The PDK used here is ASAP7 with modified .lib files: the timing, capacitance and power values were changed, while the .lef, .gds and wire RC files are unchanged. All results below are for the modified .lib, and differ from what the original PDK gives.

--- src/rtl/fifo_pkg.sv ---
// Shared sizing helpers for the FWFT FIFO and its RAM wrapper.
package fifo_pkg;

  // RAM read latency: one extra cycle when the output register is enabled.
  function automatic int unsigned rd_latency(input bit dout_reg);
    return dout_reg ? 32'd2 : 32'd1;
  endfunction

  // Number of RAM words for a given address width.
  function automatic int unsigned fifo_depth(input int unsigned width_addr);
    return 32'd1 << width_addr;
  endfunction

  // Prefetch entries needed to cover the read latency at full throughput.
  function automatic int unsigned prefetch_depth(input int unsigned lat);
    return lat + 32'd1;
  endfunction

  // Occupancy count width: must represent 0..DEPTH inclusive.
  function automatic int unsigned count_width(input int unsigned width_addr);
    return width_addr + 32'd1;
  endfunction

endpackage

--- src/rtl/sync_fifo_fwft_if.sv ---
// Producer/consumer handshake bundle of the FWFT FIFO.
interface sync_fifo_fwft_if #(
  parameter int unsigned WIDTH_DATA = 64,
  parameter int unsigned WIDTH_ADDR = 5
);
  logic                  wr_en;
  logic [WIDTH_DATA-1:0] din;
  logic                  full;
  logic                  almost_full;
  logic                  rd_en;
  logic [WIDTH_DATA-1:0] dout;
  logic                  empty;
  logic [WIDTH_ADDR:0]   count;
  logic                  overflow;
  logic                  underflow;

  modport master (
    output wr_en, din, rd_en,
    input  full, almost_full, dout, empty, count, overflow, underflow
  );

  modport slave (
    input  wr_en, din, rd_en,
    output full, almost_full, dout, empty, count, overflow, underflow
  );
endinterface

--- src/rtl/mem_1r1w_xilinx.sv ---
// Simple dual-port RAM wrapper: one write port, one read port with optional output register.
module mem_1r1w_xilinx
  import fifo_pkg::*;
#(
  parameter int unsigned WIDTH_DATA      = 64,
  parameter int unsigned WIDTH_ADDR      = 5,
  parameter string       DEVICE_RAM_TYPE = "AUTO",
  parameter string       DOUT_REG        = "false"
) (
  input  logic                  wclk,
  input  logic                  wen,
  input  logic [WIDTH_ADDR-1:0] waddr,
  input  logic [WIDTH_DATA-1:0] wdata,
  input  logic                  rclk,
  input  logic                  ren,
  input  logic [WIDTH_ADDR-1:0] raddr,
  input  logic                  regceb,
  output logic [WIDTH_DATA-1:0] rdata
);
  localparam int unsigned DEPTH = fifo_depth(WIDTH_ADDR);

  logic [WIDTH_DATA-1:0] rd_q;

  if (DEVICE_RAM_TYPE == "distributed") begin : g_dist
    (* ram_style = "distributed" *) logic [WIDTH_DATA-1:0] mem [DEPTH];
    // Write port
    always_ff @(posedge wclk) if (wen) mem[waddr] <= wdata;
    // Read port, read-first
    always_ff @(posedge rclk) if (ren) rd_q <= mem[raddr];
  end else if (DEVICE_RAM_TYPE == "block") begin : g_block
    (* ram_style = "block" *) logic [WIDTH_DATA-1:0] mem [DEPTH];
    // Write port
    always_ff @(posedge wclk) if (wen) mem[waddr] <= wdata;
    // Read port, read-first
    always_ff @(posedge rclk) if (ren) rd_q <= mem[raddr];
  end else if (DEVICE_RAM_TYPE == "ultra") begin : g_ultra
    (* ram_style = "ultra" *) logic [WIDTH_DATA-1:0] mem [DEPTH];
    // Write port
    always_ff @(posedge wclk) if (wen) mem[waddr] <= wdata;
    // Read port, read-first
    always_ff @(posedge rclk) if (ren) rd_q <= mem[raddr];
  end else begin : g_auto
    logic [WIDTH_DATA-1:0] mem [DEPTH];
    // Write port
    always_ff @(posedge wclk) if (wen) mem[waddr] <= wdata;
    // Read port, read-first
    always_ff @(posedge rclk) if (ren) rd_q <= mem[raddr];
  end

  if (rd_latency(DOUT_REG == "true") == 32'd2) begin : g_oreg
    logic [WIDTH_DATA-1:0] out_q;
    // Optional output register stage
    always_ff @(posedge rclk) if (regceb) out_q <= rd_q;
    assign rdata = out_q;
  end else begin : g_onoreg
    logic unused_regceb;
    assign unused_regceb = regceb;
    assign rdata         = rd_q;
  end
endmodule

--- src/rtl/sync_fifo_fwft.sv ---
// Single-clock first-word-fall-through FIFO: RAM storage plus a small prefetch queue
// that hides the RAM read latency so dout is valid whenever empty is low.
module sync_fifo_fwft
  import fifo_pkg::*;
#(
  parameter int unsigned WIDTH_DATA      = 64,
  parameter int unsigned WIDTH_ADDR      = 5,
  parameter string       DEVICE_RAM_TYPE = "AUTO",
  parameter string       DOUT_REG        = "false",
  parameter int unsigned AF_LEVEL        = fifo_depth(WIDTH_ADDR) - 32'd4
) (
  input logic             clk,
  input logic             rst,
  sync_fifo_fwft_if.slave bus
);
  localparam int unsigned DEPTH     = fifo_depth(WIDTH_ADDR);
  localparam int unsigned L         = rd_latency(DOUT_REG == "true");
  localparam int unsigned P         = prefetch_depth(L);
  localparam int unsigned WIDTH_CNT = count_width(WIDTH_ADDR);
  localparam int unsigned WIDTH_PF  = $clog2(P + L + 1);

  typedef logic [WIDTH_CNT-1:0]  count_t;
  typedef logic [WIDTH_PF-1:0]   pf_cnt_t;
  typedef logic [WIDTH_ADDR-1:0] addr_t;
  typedef logic [WIDTH_DATA-1:0] data_t;

  addr_t   wptr_q, rptr_q, wptr_n, rptr_n;
  count_t  ram_occ_q, count_q, ram_occ_n, count_n;
  logic [L-1:0] vpipe_q, vpipe_n;
  data_t   pbuf_q [P];
  data_t   pbuf_n [P];
  pf_cnt_t pbuf_cnt_q, pbuf_cnt_n;
  logic    full_q, af_q, empty_q, ovf_q, unf_q;
  logic    full_n, af_n, empty_n, ovf_n, unf_n;

  logic    push, pop, issue, arrive;
  pf_cnt_t inflight, committed, pbuf_kept;
  data_t   ram_rdata;

  mem_1r1w_xilinx #(
    .WIDTH_DATA      (WIDTH_DATA),
    .WIDTH_ADDR      (WIDTH_ADDR),
    .DEVICE_RAM_TYPE (DEVICE_RAM_TYPE),
    .DOUT_REG        (DOUT_REG)
  ) u_mem (
    .wclk   (clk),
    .wen    (push),
    .waddr  (wptr_q),
    .wdata  (bus.din),
    .rclk   (clk),
    .ren    (issue),
    .raddr  (rptr_q),
    .regceb (1'b1),
    .rdata  (ram_rdata)
  );

  // Next-state: accept/issue decisions, counters, read-valid pipe and prefetch queue
  always_comb begin
    push      = bus.wr_en && !full_q;
    pop       = bus.rd_en && !empty_q;
    arrive    = vpipe_q[L-1];
    inflight  = '0;
    for (int i = 0; i < L; i++) inflight = inflight + pf_cnt_t'(vpipe_q[i]);
    committed = inflight + pbuf_cnt_q - pf_cnt_t'(pop);
    issue     = (ram_occ_q != '0) && (committed < pf_cnt_t'(P));

    wptr_n    = push  ? wptr_q + addr_t'(1) : wptr_q;
    rptr_n    = issue ? rptr_q + addr_t'(1) : rptr_q;
    ram_occ_n = ram_occ_q + count_t'(push) - count_t'(issue);
    count_n   = count_q + count_t'(push) - count_t'(pop);

    vpipe_n[0] = issue;
    for (int i = 1; i < L; i++) vpipe_n[i] = vpipe_q[i-1];

    // Pop shifts the queue toward the head; returning RAM data lands behind the survivors
    for (int i = 0; i < P; i++) pbuf_n[i] = pbuf_q[i];
    if (pop) begin
      for (int i = 0; i < P - 1; i++) pbuf_n[i] = pbuf_q[i+1];
    end
    pbuf_kept = pbuf_cnt_q - pf_cnt_t'(pop);
    for (int i = 0; i < P; i++) begin
      if (arrive && (pf_cnt_t'(i) == pbuf_kept)) pbuf_n[i] = ram_rdata;
    end
    pbuf_cnt_n = pbuf_kept + pf_cnt_t'(arrive);

    full_n  = (count_n == count_t'(DEPTH));
    af_n    = (count_n >= count_t'(AF_LEVEL));
    empty_n = (pbuf_cnt_n == '0);
    ovf_n   = bus.wr_en && full_q;
    unf_n   = bus.rd_en && empty_q;
  end

  // State and registered outputs; in-flight reads are dropped on reset
  always_ff @(posedge clk or posedge rst) begin
    if (rst) begin
      wptr_q     <= '0;
      rptr_q     <= '0;
      ram_occ_q  <= '0;
      count_q    <= '0;
      vpipe_q    <= '0;
      pbuf_cnt_q <= '0;
      for (int i = 0; i < P; i++) pbuf_q[i] <= '0;
      full_q     <= 1'b0;
      af_q       <= 1'b0;
      empty_q    <= 1'b1;
      ovf_q      <= 1'b0;
      unf_q      <= 1'b0;
    end else begin
      wptr_q     <= wptr_n;
      rptr_q     <= rptr_n;
      ram_occ_q  <= ram_occ_n;
      count_q    <= count_n;
      vpipe_q    <= vpipe_n;
      pbuf_cnt_q <= pbuf_cnt_n;
      for (int i = 0; i < P; i++) pbuf_q[i] <= pbuf_n[i];
      full_q     <= full_n;
      af_q       <= af_n;
      empty_q    <= empty_n;
      ovf_q      <= ovf_n;
      unf_q      <= unf_n;
    end
  end

  assign bus.dout        = pbuf_q[0];
  assign bus.empty       = empty_q;
  assign bus.full        = full_q;
  assign bus.almost_full = af_q;
  assign bus.count       = count_q;
  assign bus.overflow    = ovf_q;
  assign bus.underflow   = unf_q;
endmodule

--- src/flat_wrapper.sv ---
// flat-port wrapper written by rule: the top's interface ports become plain ports
module sync_fifo_fwft_flat import fifo_pkg::*;
#(
  parameter int unsigned WIDTH_DATA      = 64,
  parameter int unsigned WIDTH_ADDR      = 5,
  parameter string       DEVICE_RAM_TYPE = "    ",
  parameter string       DOUT_REG        = "     ",
  parameter int unsigned AF_LEVEL        = fifo_depth(WIDTH_ADDR) - 32'd4
)
  (clk, rst, bus_wr_en, bus_din, bus_rd_en, bus_full, bus_almost_full, bus_dout, bus_empty, bus_count, bus_overflow, bus_underflow);
  sync_fifo_fwft_if #(.WIDTH_DATA(WIDTH_DATA), .WIDTH_ADDR(WIDTH_ADDR)) bus_i ();
  input logic clk;
  input logic rst;
  input wire logic [$bits(bus_i.wr_en)-1:0] bus_wr_en;
  input wire logic [$bits(bus_i.din)-1:0] bus_din;
  input wire logic [$bits(bus_i.rd_en)-1:0] bus_rd_en;
  output wire logic [$bits(bus_i.full)-1:0] bus_full;
  output wire logic [$bits(bus_i.almost_full)-1:0] bus_almost_full;
  output wire logic [$bits(bus_i.dout)-1:0] bus_dout;
  output wire logic [$bits(bus_i.empty)-1:0] bus_empty;
  output wire logic [$bits(bus_i.count)-1:0] bus_count;
  output wire logic [$bits(bus_i.overflow)-1:0] bus_overflow;
  output wire logic [$bits(bus_i.underflow)-1:0] bus_underflow;
  assign bus_i.wr_en = bus_wr_en;
  assign bus_i.din = bus_din;
  assign bus_i.rd_en = bus_rd_en;
  assign bus_full = bus_i.full;
  assign bus_almost_full = bus_i.almost_full;
  assign bus_dout = bus_i.dout;
  assign bus_empty = bus_i.empty;
  assign bus_count = bus_i.count;
  assign bus_overflow = bus_i.overflow;
  assign bus_underflow = bus_i.underflow;
  sync_fifo_fwft #(.WIDTH_DATA(WIDTH_DATA), .WIDTH_ADDR(WIDTH_ADDR), .DEVICE_RAM_TYPE(DEVICE_RAM_TYPE), .DOUT_REG(DOUT_REG), .AF_LEVEL(AF_LEVEL)) u_core (.clk(clk), .rst(rst), .bus(bus_i));
endmodule
--- config.mk ---
export PLATFORM = asap7
export DESIGN_NAME = sync_fifo_fwft_flat
export DESIGN_NICKNAME = d
export VERILOG_FILES = /design/src/rtl/fifo_pkg.sv /design/src/rtl/sync_fifo_fwft_if.sv /design/src/rtl/mem_1r1w_xilinx.sv /design/src/rtl/sync_fifo_fwft.sv /design/src/flat_wrapper.sv
export SDC_FILE = /design/constraint.sdc
export NUM_CORES = 2
export LEC_CHECK = 0
export BC_NLDM_LIB_FILES = /design/modified/asap7sc7p5t_AO_RVT_FF_nldm_211120.lib /design/modified/asap7sc7p5t_INVBUF_RVT_FF_nldm_220122.lib /design/modified/asap7sc7p5t_OA_RVT_FF_nldm_211120.lib /design/modified/asap7sc7p5t_SIMPLE_RVT_FF_nldm_211120.lib /design/modified/asap7sc7p5t_SEQ_RVT_FF_nldm_220123.lib
export BUFFER_PORTS_ARGS = -buffer_cell BUFx4_ASAP7_75t_R
export CORE_MARGIN = 1.2
export CORE_UTILIZATION = 55
export CORNER = BC
export DETAILED_ROUTE_END_ITERATION = 16
export HOLD_SLACK_MARGIN = 6.0
export PLACE_DENSITY = 0.73
export SYNTH_ARGS = -nofsm -noshare
export SYNTH_HDL_FRONTEND = slang
export SYNTH_SLANG_ARGS = --single-unit
--- constraint.sdc ---
# times in ps, capacitances in fF
create_clock -name clk -period 1480 [get_ports clk]
set_input_delay 148 -clock clk [delete_from_list [all_inputs] [get_ports clk]]
set_output_delay 148 -clock clk [all_outputs]
set_load 1 [all_outputs]
--- asap7_excerpts/config.mk ---
# Some lines of asap7/config.mk
# A value set with ?= is a default, which the design's own settings replace.
export DONT_USE_CELLS          = *x1p*_ASAP7* *xp*_ASAP7*
export DONT_USE_CELLS          += SDF* ICG*
export MIN_ROUTING_LAYER       ?= M2
export MIN_CLK_ROUTING_LAYER   ?= M4
export MAX_ROUTING_LAYER       ?= M7
--- asap7_excerpts/tech.lef ---
# Some lines of asap7/lef/asap7_tech_1x_201209.lef
LAYER M2
  TYPE ROUTING ;
  DIRECTION HORIZONTAL ;
  WIDTH 0.018 ;
  PITCH 0.045 0.036 ;
END M2
LAYER M3
  TYPE ROUTING ;
  DIRECTION VERTICAL ;
  PITCH 0.036 ;
  WIDTH 0.018 ;
END M3
LAYER M4
  TYPE ROUTING ;
  DIRECTION HORIZONTAL ;
  PITCH 0.048 ;
  WIDTH 0.024 ;
END M4
LAYER M5
  TYPE ROUTING ;
  DIRECTION VERTICAL ;
  PITCH 0.048 ;
  WIDTH 0.024 ;
END M5
LAYER M6
  TYPE ROUTING ;
  DIRECTION HORIZONTAL ;
  PITCH 0.064 ;
  WIDTH 0.032 ;
END M6
LAYER M7
  TYPE ROUTING ;
  DIRECTION VERTICAL ;
  PITCH 0.064 ;
  WIDTH 0.032 ;
  TYPE ROUTING ;
  DIRECTION VERTICAL ;
END M7
# Some lines of asap7/lef/asap7sc7p5t_28_R_1x_220121a.lef
SITE asap7sc7p5t
  CLASS CORE ;
  SIZE 0.054 BY 0.270 ;
END asap7sc7p5t
--- asap7_excerpts/setRC.tcl ---
# Some lines of asap7/setRC.tcl
# kohm/um and fF/um, for estimates until the routed wires are extracted.
set_layer_rc -layer M2 -resistance 4.62311E-02 -capacitance 1.84542E-01
set_layer_rc -layer M3 -resistance 3.63251E-02 -capacitance 1.53955E-01
set_layer_rc -layer M4 -resistance 2.03083E-02 -capacitance 1.89434E-01
set_layer_rc -layer M5 -resistance 1.93005E-02 -capacitance 1.71593E-01
set_layer_rc -layer M6 -resistance 1.18619E-02 -capacitance 1.76146E-01
set_layer_rc -layer M7 -resistance 1.25311E-02 -capacitance 1.47030E-01
set_wire_rc -signal -resistance 3.23151E-02 -capacitance 1.73323E-01
set_wire_rc -clock -resistance 5.13971E-02 -capacitance 1.44549E-01
--- asap7_excerpts/modified/cells.lib ---
/* modified .lib: these are not the original PDK's values */
/* Excerpt of the modified library that the flow read. Cells: for some kinds of gate, the type with
   the most instances after synthesis. It also covers part of the worst setup path after layout.
   Delay tables are given for some arcs of that path, cut to the rows and columns near its slews and
   loads. Where several tables fit an arc's edges, the slowest sets its delay; tables that set no
   delay on this path are left out. The other tables are samples, cut to their first index points.
   Units and nominal conditions, the same in each file, are given once. Everything else is left out.
   */
/* /design/modified/asap7sc7p5t_AO_RVT_FF_nldm_211120.lib (modified) */
library (asap7sc7p5t_AO_RVT_FF_nldm_211120) {
  delay_model : table_lookup;
  capacitive_load_unit (1,ff);
  leakage_power_unit : "1pW";
  time_unit : "1ps";
  voltage_unit : "1V";
  nom_voltage : 0.77;
  lu_table_template (delay_template_7x7_x1) {
    variable_1 : input_net_transition;
    variable_2 : total_output_net_capacitance;
  }
  power_lut_template (power_template_7x7_x1) {
    variable_1 : input_transition_time;
    variable_2 : total_output_net_capacitance;
  }
  cell (AO21x1_ASAP7_75t_R) {
    area : 0.08748;
    leakage_power () {
      value : 49.2091;
    }
    pin (Y) {
      direction : output;
      function : "(A1 * A2) + (B)";
      timing () {
        related_pin : "A1";
        timing_sense : positive_unate;
        timing_type : combinational;
        cell_rise (delay_template_7x7_x1) {
          index_1 ("5, 10, 20");
          index_2 ("0.72, 1.44, 2.88");
          values ( \
            "11.198, 13.2638, 16.9639", \
            "11.9953, 14.0645, 17.7597", \
            "13.3155, 15.4225, 19.157" \
          );
        }
      }
      internal_power () {
        related_pin : "B";
        when : "(!A1 * !A2)";
        rise_power (power_template_7x7_x1) {
          index_1 ("5, 10");
          index_2 ("0.72, 1.44");
          values ( \
            "0.102142, 0.106947", \
            "0.0972372, 0.101191" \
          );
        }
      }
    }
    pin (A1) {
      direction : input;
      capacitance : 0.595208;
      rise_capacitance : 0.595208;
      fall_capacitance : 0.587133;
    }
    pin (A2) {
      direction : input;
      capacitance : 0.608806;
      rise_capacitance : 0.608806;
      fall_capacitance : 0.608641;
    }
    pin (B) {
      direction : input;
      capacitance : 0.609084;
      rise_capacitance : 0.601745;
      fall_capacitance : 0.609084;
    }
  }
}
/* /design/modified/asap7sc7p5t_INVBUF_RVT_FF_nldm_220122.lib (modified) */
library (asap7sc7p5t_INVBUF_RVT_FF_nldm_211120) {
  lu_table_template (delay_template_7x7_x1) {
    variable_1 : input_net_transition;
    variable_2 : total_output_net_capacitance;
  }
  cell (BUFx2_ASAP7_75t_R) {
    area : 0.0729;
    leakage_power () {
      value : 65.2339;
    }
    pin (Y) {
      direction : output;
      function : "A";
    }
    pin (A) {
      direction : input;
      capacitance : 0.600124;
      rise_capacitance : 0.600124;
      fall_capacitance : 0.599774;
    }
  }
  cell (BUFx3_ASAP7_75t_R) {
    area : 0.08748;
    pin (Y) {
      direction : output;
      function : "A";
      timing () {
        related_pin : "A";
        timing_sense : positive_unate;
        timing_type : combinational;
        cell_fall (delay_template_7x7_x1) {
          index_1 ("80, 160, 320");
          index_2 ("46.08, 92.16");
          values ( \
            "70.1456, 108.538", \
            "80.4704, 118.923", \
            "95.9664, 134.437" \
          );
        }
      }
    }
    pin (A) {
      direction : input;
      capacitance : 0.721254;
      rise_capacitance : 0.721101;
      fall_capacitance : 0.721254;
    }
  }
  cell (BUFx6f_ASAP7_75t_R) {
    area : 0.1458;
    pin (Y) {
      direction : output;
      function : "A";
      timing () {
        related_pin : "A";
        timing_sense : positive_unate;
        timing_type : combinational;
        cell_fall (delay_template_7x7_x1) {
          index_1 ("160, 320");
          index_2 ("11.52, 23.04, 46.08");
          values ( \
            "44.3971, 50.1696, 60.3226", \
            "58.6095, 64.9381, 75.3503" \
          );
        }
      }
    }
    pin (A) {
      direction : input;
      capacitance : 1.38649;
      rise_capacitance : 1.38649;
      fall_capacitance : 1.3828;
    }
  }
  cell (INVx1_ASAP7_75t_R) {
    area : 0.04374;
    leakage_power () {
      value : 24.7883;
    }
    pin (Y) {
      direction : output;
      function : "!A";
      timing () {
        related_pin : "A";
        timing_sense : negative_unate;
        timing_type : combinational;
        cell_rise (delay_template_7x7_x1) {
          index_1 ("5, 10, 20");
          index_2 ("0.72, 1.44, 2.88");
          values ( \
            "5.5599, 7.67398, 11.8137", \
            "7.14212, 9.4742, 13.5953", \
            "9.38125, 12.479, 17.3602" \
          );
        }
      }
    }
    pin (A) {
      direction : input;
      capacitance : 0.786273;
      rise_capacitance : 0.78623;
      fall_capacitance : 0.786273;
    }
  }
}
/* /design/modified/asap7sc7p5t_OA_RVT_FF_nldm_211120.lib (modified) */
library (asap7sc7p5t_OA_RVT_FF_nldm_211120) {
  lu_table_template (delay_template_7x7_x1) {
    variable_1 : input_net_transition;
    variable_2 : total_output_net_capacitance;
  }
  cell (OA211x2_ASAP7_75t_R) {
    area : 0.11664;
    leakage_power () {
      value : 95.5869;
    }
    pin (Y) {
      direction : output;
      function : "(A1 * B * C) + (A2 * B * C)";
      timing () {
        related_pin : "B";
        timing_sense : positive_unate;
        timing_type : combinational;
        when : "(A1 * A2 * C)";
        cell_fall (delay_template_7x7_x1) {
          index_1 ("10, 20, 40, 80, 160, 320");
          index_2 ("1.44, 2.88");
          values ( \
            "33.4, 36.937", \
            "37.2471, 40.7891", \
            "45.808, 49.3103", \
            "59.8802, 63.6529", \
            "80.2937, 84.496", \
            "110.821, 115.552" \
          );
        }
      }
    }
    pin (A1) {
      direction : input;
      capacitance : 0.616929;
      rise_capacitance : 0.611768;
      fall_capacitance : 0.616929;
    }
    pin (A2) {
      direction : input;
      capacitance : 0.650278;
      rise_capacitance : 0.649876;
      fall_capacitance : 0.650278;
    }
    pin (B) {
      direction : input;
      capacitance : 0.498199;
      rise_capacitance : 0.498199;
      fall_capacitance : 0.490532;
    }
    pin (C) {
      direction : input;
      capacitance : 0.509878;
      rise_capacitance : 0.509878;
      fall_capacitance : 0.500622;
    }
  }
  cell (OA31x2_ASAP7_75t_R) {
    area : 0.2187;
    pin (Y) {
      direction : output;
      function : "(A1 * B1) + (A2 * B1) + (A3 * B1)";
      timing () {
        related_pin : "A3";
        timing_sense : positive_unate;
        timing_type : combinational;
        cell_fall (delay_template_7x7_x1) {
          index_1 ("5, 10, 20");
          index_2 ("1.44, 2.88, 5.76");
          values ( \
            "20.4, 23.51, 28.6492", \
            "21.9395, 25.0437, 30.1951", \
            "25.3156, 28.4077, 33.5211" \
          );
        }
      }
    }
    pin (A1) {
      direction : input;
      capacitance : 1.11362;
      rise_capacitance : 1.09295;
      fall_capacitance : 1.11362;
    }
    pin (A2) {
      direction : input;
      capacitance : 1.11853;
      rise_capacitance : 1.10039;
      fall_capacitance : 1.11853;
    }
    pin (A3) {
      direction : input;
      capacitance : 1.32091;
      rise_capacitance : 1.32091;
      fall_capacitance : 1.31909;
    }
    pin (B1) {
      direction : input;
      capacitance : 0.634027;
      rise_capacitance : 0.634027;
      fall_capacitance : 0.62545;
    }
  }
}
/* /design/modified/asap7sc7p5t_SIMPLE_RVT_FF_nldm_211120.lib (modified) */
library (asap7sc7p5t_SIMPLE_RVT_FF_nldm_250407) {
  lu_table_template (delay_template_7x7) {
    variable_1 : input_net_transition;
    variable_2 : total_output_net_capacitance;
  }
  power_lut_template (power_template_7x7) {
    variable_1 : input_transition_time;
    variable_2 : total_output_net_capacitance;
  }
  cell (AND2x2_ASAP7_75t_R) {
    area : 0.08748;
    cell_leakage_power : 103.27;
    leakage_power () {
      value : 103.27;
    }
    pin (Y) {
      direction : output;
      function : "(A * B)";
    }
    pin (A) {
      direction : input;
      capacitance : 0.62208;
      rise_capacitance : 0.62208;
      fall_capacitance : 0.60966;
    }
    pin (B) {
      direction : input;
      capacitance : 0.634712;
      rise_capacitance : 0.633753;
      fall_capacitance : 0.634712;
    }
  }
  cell (AND2x4_ASAP7_75t_R) {
    area : 0.1458;
    pin (Y) {
      direction : output;
      function : "(A * B)";
      timing () {
        related_pin : "B";
        timing_sense : positive_unate;
        timing_type : combinational;
        cell_fall (delay_template_7x7) {
          index_1 ("40, 80, 160");
          index_2 ("46.08, 92.16");
          values ( \
            "65.5785, 101.096", \
            "74.9034, 110.399", \
            "88.3649, 123.845" \
          );
        }
      }
    }
    pin (A) {
      direction : input;
      capacitance : 1.24112;
      rise_capacitance : 1.24112;
      fall_capacitance : 1.21625;
    }
    pin (B) {
      direction : input;
      capacitance : 1.19603;
      rise_capacitance : 1.19391;
      fall_capacitance : 1.19603;
    }
  }
  cell (FAx1_ASAP7_75t_R) {
    area : 0.20412;
    cell_leakage_power : 103.255;
    leakage_power () {
      value : 103.255;
    }
    pin (CON) {
      direction : output;
      function : "(!A * !B) + (!A * !CI) + (!B * !CI)";
      timing () {
        related_pin : "A";
        timing_sense : negative_unate;
        timing_type : combinational;
        cell_rise (delay_template_7x7) {
          index_1 ("5, 10, 20");
          index_2 ("0.72, 1.44");
          values ( \
            "20.7882, 26.3825", \
            "22.7926, 28.4056", \
            "26.4591, 32.0719" \
          );
        }
      }
    }
    pin (SN) {
      direction : output;
      function : "(A * B * !CI) + (A * !B * CI) + (!A * B * CI) + (!A * !B * !CI)";
    }
    pin (A) {
      direction : input;
      capacitance : 1.96155;
      rise_capacitance : 1.96155;
      fall_capacitance : 1.95974;
    }
    pin (B) {
      direction : input;
      capacitance : 2.1523;
      rise_capacitance : 2.14916;
      fall_capacitance : 2.1523;
    }
    pin (CI) {
      direction : input;
      capacitance : 1.58524;
      rise_capacitance : 1.58308;
      fall_capacitance : 1.58524;
    }
  }
  cell (NAND2x1_ASAP7_75t_R) {
    area : 0.08748;
    cell_leakage_power : 66.4507;
    leakage_power () {
      value : 66.4507;
    }
    pin (Y) {
      direction : output;
      function : "(!A) + (!B)";
      timing () {
        related_pin : "A";
        timing_sense : negative_unate;
        timing_type : combinational;
        cell_rise (delay_template_7x7) {
          index_1 ("5, 10");
          index_2 ("0.72, 1.44");
          values ( \
            "9.53858, 12.0014", \
            "11.5546, 14.0321" \
          );
        }
      }
    }
    pin (A) {
      direction : input;
      capacitance : 1.4782;
      rise_capacitance : 1.4782;
      fall_capacitance : 1.43207;
    }
    pin (B) {
      direction : input;
      capacitance : 1.48035;
      rise_capacitance : 1.47815;
      fall_capacitance : 1.48035;
    }
  }
  cell (NOR2x1_ASAP7_75t_R) {
    area : 0.08748;
    cell_leakage_power : 38.992;
    leakage_power () {
      value : 38.992;
    }
    pin (Y) {
      direction : output;
      function : "(!A * !B)";
      timing () {
        related_pin : "A";
        timing_sense : negative_unate;
        timing_type : combinational;
        cell_rise (delay_template_7x7) {
          index_1 ("5, 10");
          index_2 ("0.72, 1.44");
          values ( \
            "11.2577, 14.392", \
            "13.2798, 16.5141" \
          );
        }
      }
      internal_power () {
        related_pin : "B";
        rise_power (power_template_7x7) {
          index_1 ("5, 10");
          index_2 ("0.72, 1.44, 2.88");
          values ( \
            "0.472049, 0.482958, 0.491732", \
            "0.45992, 0.468967, 0.48089" \
          );
        }
      }
    }
    pin (A) {
      direction : input;
      capacitance : 0.980496;
      rise_capacitance : 0.947475;
      fall_capacitance : 0.980496;
    }
    pin (B) {
      direction : input;
      capacitance : 0.993771;
      rise_capacitance : 0.993771;
      fall_capacitance : 0.992007;
    }
  }
  cell (OR2x2_ASAP7_75t_R) {
    area : 0.08748;
    cell_leakage_power : 73.6913;
    leakage_power () {
      value : 73.6913;
    }
    pin (Y) {
      direction : output;
      function : "(A) + (B)";
    }
    pin (A) {
      direction : input;
      capacitance : 0.683202;
      rise_capacitance : 0.668198;
      fall_capacitance : 0.683202;
    }
    pin (B) {
      direction : input;
      capacitance : 0.68073;
      rise_capacitance : 0.68073;
      fall_capacitance : 0.68005;
    }
  }
  cell (OR4x1_ASAP7_75t_R) {
    area : 0.10206;
    pin (Y) {
      direction : output;
      function : "(A) + (B) + (C) + (D)";
      timing () {
        related_pin : "D";
        timing_sense : positive_unate;
        timing_type : combinational;
        cell_fall (delay_template_7x7) {
          index_1 ("5, 10, 20");
          index_2 ("0.72, 1.44, 2.88");
          values ( \
            "27.006, 30.0564, 35.0458", \
            "27.8487, 30.8969, 35.881", \
            "29.4453, 32.5018, 37.4857" \
          );
        }
      }
    }
    pin (A) {
      direction : input;
      capacitance : 0.781747;
      rise_capacitance : 0.781747;
      fall_capacitance : 0.779902;
    }
    pin (B) {
      direction : input;
      capacitance : 0.730238;
      rise_capacitance : 0.716551;
      fall_capacitance : 0.730238;
    }
    pin (C) {
      direction : input;
      capacitance : 0.728677;
      rise_capacitance : 0.713603;
      fall_capacitance : 0.728677;
    }
    pin (D) {
      direction : input;
      capacitance : 0.750227;
      rise_capacitance : 0.733837;
      fall_capacitance : 0.750227;
    }
  }
  cell (TIEHIx1_ASAP7_75t_R) {
    area : 0.04374;
    cell_leakage_power : 0.570798;
    leakage_power () {
      value : 0.570798;
    }
    pin (H) {
      direction : output;
      function : "1";
    }
  }
  cell (XNOR2x2_ASAP7_75t_R) {
    area : 0.16038;
    cell_leakage_power : 120.405;
    leakage_power () {
      value : 120.405;
    }
    pin (Y) {
      direction : output;
      function : "(A * B) + (!A * !B)";
      timing () {
        related_pin : "A";
        timing_sense : non_unate;
        timing_type : combinational;
        cell_rise (delay_template_7x7) {
          index_1 ("5, 10");
          index_2 ("1.44, 2.88, 5.76");
          values ( \
            "34.2132, 37.9545, 44.6713", \
            "36.1197, 39.8698, 46.5798" \
          );
        }
      }
    }
    pin (A) {
      direction : input;
      capacitance : 1.4502;
      rise_capacitance : 1.44161;
      fall_capacitance : 1.4502;
    }
    pin (B) {
      direction : input;
      capacitance : 1.35922;
      rise_capacitance : 1.35922;
      fall_capacitance : 1.23041;
    }
  }
}
/* /design/modified/asap7sc7p5t_SEQ_RVT_FF_nldm_220123.lib (modified) */
library (asap7sc7p5t_SEQ_RVT_FF_nldm_220123) {
  lu_table_template (delay_template_7x7) {
    variable_1 : input_net_transition;
    variable_2 : total_output_net_capacitance;
  }
  power_lut_template (passive_power_template_7x1) {
    variable_1 : input_transition_time;
  }
  cell (DFFASRHQNx1_ASAP7_75t_R) {
    area : 0.37908;
    pin (QN) {
      direction : output;
      function : "IQN";
      timing () {
        related_pin : "CLK";
        timing_sense : non_unate;
        timing_type : rising_edge;
        cell_fall (delay_template_7x7) {
          index_1 ("5, 10, 20, 40");
          index_2 ("11.52, 23.04, 46.08");
          values ( \
            "107.889, 149.488, 229.879", \
            "110.19, 151.754, 232.116", \
            "114.394, 155.949, 236.262", \
            "120.626, 162.233, 242.621" \
          );
        }
      }
    }
    pin (CLK) {
      direction : input;
      capacitance : 0.457868;
      rise_capacitance : 0.457868;
      fall_capacitance : 0.457692;
    }
    pin (D) {
      direction : input;
      capacitance : 0.56732;
      rise_capacitance : 0.56732;
      fall_capacitance : 0.564665;
    }
    pin (RESETN) {
      direction : input;
      capacitance : 0.730647;
      rise_capacitance : 0.730647;
      fall_capacitance : 0.728276;
    }
    pin (SETN) {
      direction : input;
      capacitance : 1.05966;
      rise_capacitance : 1.05752;
      fall_capacitance : 1.05966;
    }
    ff (IQN,IQNN) {
      clear : "!SETN";
      clocked_on : "CLK";
      next_state : "!D";
      preset : "!RESETN";
    }
  }
  cell (DFFHQNx1_ASAP7_75t_R) {
    area : 0.2916;
    leakage_power () {
      value : 174.81;
    }
    pin (QN) {
      direction : output;
      function : "IQN";
    }
    pin (CLK) {
      direction : input;
      capacitance : 0.475029;
      rise_capacitance : 0.470879;
      fall_capacitance : 0.475029;
      internal_power () {
        when : "(!D * !QN)";
        fall_power (passive_power_template_7x1) {
          index_1 ("5, 10, 20");
          values ( \
            "0.810231, 0.803691, 0.79787" \
          );
        }
      }
    }
    pin (D) {
      direction : input;
      capacitance : 0.565429;
      rise_capacitance : 0.565429;
      fall_capacitance : 0.563523;
    }
    ff (IQN,IQNN) {
      clocked_on : "CLK";
      next_state : "!D";
    }
  }
}
(results with the modified .lib)
**Cells and area after synthesis, for the excerpt's cell types**

Instances and area:

| library cell | number | area of all instances (µm²) |
|---|---|---|
| AO21x1 | 2417 | 211.439 |
| NOR2x1 | 2171 | 189.919 |
| DFFHQNx1 | 2112 | 615.859 |
| BUFx2 | 1087 | 79.242 |
| OA211x2 | 724 | 84.447 |
| NAND2x1 | 552 | 48.289 |
| INVx1 | 545 | 23.838 |
| AND2x2 | 349 | 30.531 |
| OR2x2 | 302 | 26.419 |
| OR4x1 | 177 | 18.065 |
| DFFASRHQNx1 | 158 | 59.895 |
| BUFx3 | 62 | 5.424 |
| XNOR2x2 | 17 | 2.726 |
| BUFx6f | 13 | 1.895 |
| OA31x2 | 7 | 1.531 |
| FAx1 | 2 | 0.408 |
| AND2x4 | 2 | 0.292 |
| TIEHIx1 | 1 | 0.044 |
| types not in the excerpt (23) | 776 | 100.923 |
| total | 11474 | 1501.186 |

**Cell delays on the worst setup path of the routed design**

Loads are pin plus wire capacitance. Wire resistance can move a delay away from a plain table lookup.

- Path kind: register to register
- Clock arrival at the launching flip-flop: 93.7 ps

Arc by arc:

| library cell | timing arc | edges | wire delay to the input (ps) | input slew (ps) | load (fF) | arc delay (ps) | output arrival (ps) |
|---|---|---|---|---|---|---|---|
| DFFASRHQNx1 | CLK -> QN | rise -> fall | 0.0 | 14.3 | 19.67 | 137.7 | 231.5 |
| BUFx3 | A -> Y | fall -> fall | 4.5 | 171.3 | 67.02 | 77.3 | 313.3 |
| BUFx6f | A -> Y | fall -> fall | 29.0 | 166.2 | 43.43 | 51.7 | 394.0 |
| AND2x4 | B -> Y | fall -> fall | 16.4 | 72.5 | 52.06 | 68.0 | 478.4 |
| BUFx3 | A -> Y | fall -> fall | 4.2 | 103.9 | 61.31 | 48.2 | 530.8 |
| OA211x2 | B -> Y | fall -> fall | 67.2 | 230.8 | 0.82 | 91.9 | 689.8 |
| OR4x1 | D -> Y | fall -> fall | 0.1 | 19.3 | 0.64 | 29.0 | 718.9 |
| OA211x2 | B -> Y | fall -> fall | 0.0 | 11.6 | 1.52 | 34.2 | 753.1 |
| OA31x2 | A3 -> Y | fall -> fall | 0.1 | 17.0 | 0.64 | 22.6 | 775.8 |

- Arrival: 775.8 ps
- Required time: 1568.5 ps
- Path slack: 792.6 ps

(results with the modified .lib)
==> qor.csv <==
metric;value;unit
status;complete, but fails checks;
violations in the final reports;slew limit;
total setup buffers inserted after CTS;0;
drt total wl;36.3;mm
total core area;2700;µm²
highest clock rate;1450;MHz
max FFs per register;2048;
synthesized area per cell;0.131;µm²
Hold Crit Class;flip-flop to flip-flop;
M2 usage;0.337;
Worst-Skew Late Latency;100;ps
RSZ-0062 raised after global routing;false;
min Tclk post-route;687;ps
H-tree level count;3;
grt total ovfl;0;
Biggest register;u_core.u_mem.g_auto.mem;
Hold Violations, Final;0;
vias in the first global route;87300;
crit path max fanout;56;
Pwr per Cell Area;8630;nW/µm²
Worst Tran Pin Value;342;ps
CTS buffer count;106;
boundary pin count;143;
Wirelength per Cell;3.16;µm
GRT Util Overall;0.141;
Most Crowded Layer GR;M2;
post-route clock period utilization;0.464;
reg2reg path depth;8;
largest area contributor in the netlist;DFFHQNx1;
# rows;192;
Port Buffers;142;
initial core utilization;0.555;
Root Driver;BUFx16f;
Starting DRT DRC Count;2708;
Seq. cell area;676;µm²
share of layout cells above drive strength 1;0.185;
Cell Area, Synth;1500;µm²
area taken by multi-input logic gates;714;µm²
final net count;10900;
post-synth cell types;41;
Synth Warn #;1;
detailed-route DRC error count;0;
CTS resizes;0;
routability congestion estimate;0.568;
Vias/cell;8.67;
LEAKAGE;0.837;µW
pin count of the biggest net entering global routing;143;
Pre-antenna DRT Iters;5;
DIE WIDTH;54.6;µm
final std cells w/o fill;11500;
Worst Skew;12.5;ps
M4 Use GR;0.0354;
CTS tree;done;
part of the Yosys area used for sequential elements;0.450;
Slew headroom;-0.0697;
first-pass GRT wire length;52.7;mm
synth top area cells;DFFHQNx1 41%, AO21x1 14%, NOR2x1 13%;
M3 GRT Util;0.295;
Main synth FF type;DFFHQNx1;
Post-DRT Antenna Nets;0;
#FFs+latches synth;2270;
crit path kind;flip-flop to flip-flop;
clock transition at the registers of the reported paths;15;ps
register-to-register setup slack;793;ps
CTS Buffer Depth;3;
crit path DAT;776;ps
die height;54.6;µm
max-cap viol count;0;
critical path capture point type;flip-flop;
P&R area growth vs syn;1.64;%
Fillers;13000;
worst vdd ir;3.55;mV
Hold Path Depth;1;
crit path launch type;flip-flop;
top-area cell type share of the netlist area;0.410;
post-synthesis cell count;11500;
die area;2990;µm²
CTS Sinks;2270;
via count;99700;
async set or reset register ratio after synthesis;0.0696;
DP HPWL;19.7;mm
Slew Viols, Final;31;
worst path required time;1568;ps
final setup violation count;0;
diode count;0;
setup TNS;0;ps
Cells after DPL;11300;
hold buffers post-CTS;0;
-- per-stage QoR --
| stage | utilization | hold WS, ps | setup slack (ps) | area [µm²] | power [µW] |
|---|---|---|---|---|---|
| final | 0.564 | 58.2 | 793 | 1530 | 13200 |
| after floorplan | - | 56.6 | 891 | 1510 | 10600 |
| after detailed placement | 0.542 | 58.5 | 807 | 1470 | 11300 |
| after CTS | 0.564 | 49.0 | 820 | 1520 | 13100 |
| after global placement | 0.542 | 58.0 | 813 | 1470 | 11300 |
| after global routing | 0.564 | 59.5 | 800 | 1530 | 13500 |
-- synth_stat cells, types with 92 or more instances --
master       number
DFFHQNx1       2112
OR3x1           111
DFFASRHQNx1     158
NAND2x1         552
OA21x2           92
AND2x2          349
NOR2x1         2171
OA211x2         724
INVx1           545
BUFx2          1087
AND4x1          103
OR4x1           177
AOI211x1        257
AO21x1         2417
OR2x2           302
-- worst max-delay path: stages, from the launching register on --
cell and delay, ps:
DFFASRHQNx1 138, BUFx3 77, BUFx6f 52, AND2x4 68
BUFx3 48, OA211x2 92, OR4x1 29, OA211x2 34
OA31x2 23
-- final timing paths --
check	startpoint	to
max	u_core.rptr_q[2]	u_core.u_mem.rdata[13]
min	u_core.pbuf_q[41]	u_core.pbuf_q[41]
max reg2reg	u_core.rptr_q[2]	u_core.u_mem.rdata[13]
min reg2reg	u_core.pbuf_q[41]	u_core.pbuf_q[41]
max in group asynchronous	rst	u_core.bus.empty
min in group asynchronous	rst	u_core.pbuf_q[33]
-- cell type report --
type | instances | share of cell area
Sequential cell | 2270 | 0.443
Inverter | 549 | 0.0160
Tie cell | 158 | 0.00453
Multi-Input combinational cell | 7472 | 0.468
Tap cell | 578 | 0.0110
Timing Repair Buffer | 269 | 0.0188
Clock inverter | 45 | 0.00291
Clock buffer | 155 | 0.0357
-- logic make-up (layout without fill, tap and decap cells) --
| logic type | after synthesis | after routing | synth area share |
|---|---|---|---|
| flip-flops | 2270 | 2270 | 0.450 |
| adder cells (fa/ha/maj) | 2 | 2 | 0.000272 |
| buffers and inverters | 1731 | 1018 | 0.0754 |
| other | 1 | 158 | 0.0000291 |
| XOR/XNOR | 23 | 23 | 0.00251 |
| AO/OA/AOI/OAI | 3637 | 3637 | 0.247 |
| AND/OR/NAND/NOR | 3810 | 3810 | 0.225 |
-- cell usage in the layout (no fill, tap or decap), drive strengths merged, types with 2 or more instances in the layout --
master and instances:
XNOR2 22, AO221 21, CKINVDC 3, OR2 302, TIEHI 158, OA31 7
AND5 3, BUF 424, OR3 112, OAI21 32, AO33 7, OA22 7
OA21 92, FA 2, OR4 177, AO21 2418, OA211 724, AND3 28
AND2 351, AO31 7, NAND2 552, OAI22 7, AOI211 257, DFFHQN 2112
DFFASRHQN 158, NOR2 2172, AOI21 58, OR5 10, AND4 103, INV 591
-- power by group --
group / internal, µW / switching, µW
registers: 5010 / 958
clock network: 1010 / 800
logic: 2740 / 2650
-- layer usage --
layer / vias up / wire length (µm) / part of all wire
M6: 0 / 2 / 0.000055
M1: 36800 / - / -
M5: 2 / 613 / 0.017
M3: 6726 / 17700 / 0.49
M7: - / 0 / 0
M4: 350 / 4730 / 0.13
M2: 55900 / 13300 / 0.37
No activity file was read; power rests on OpenSTA's default activity.
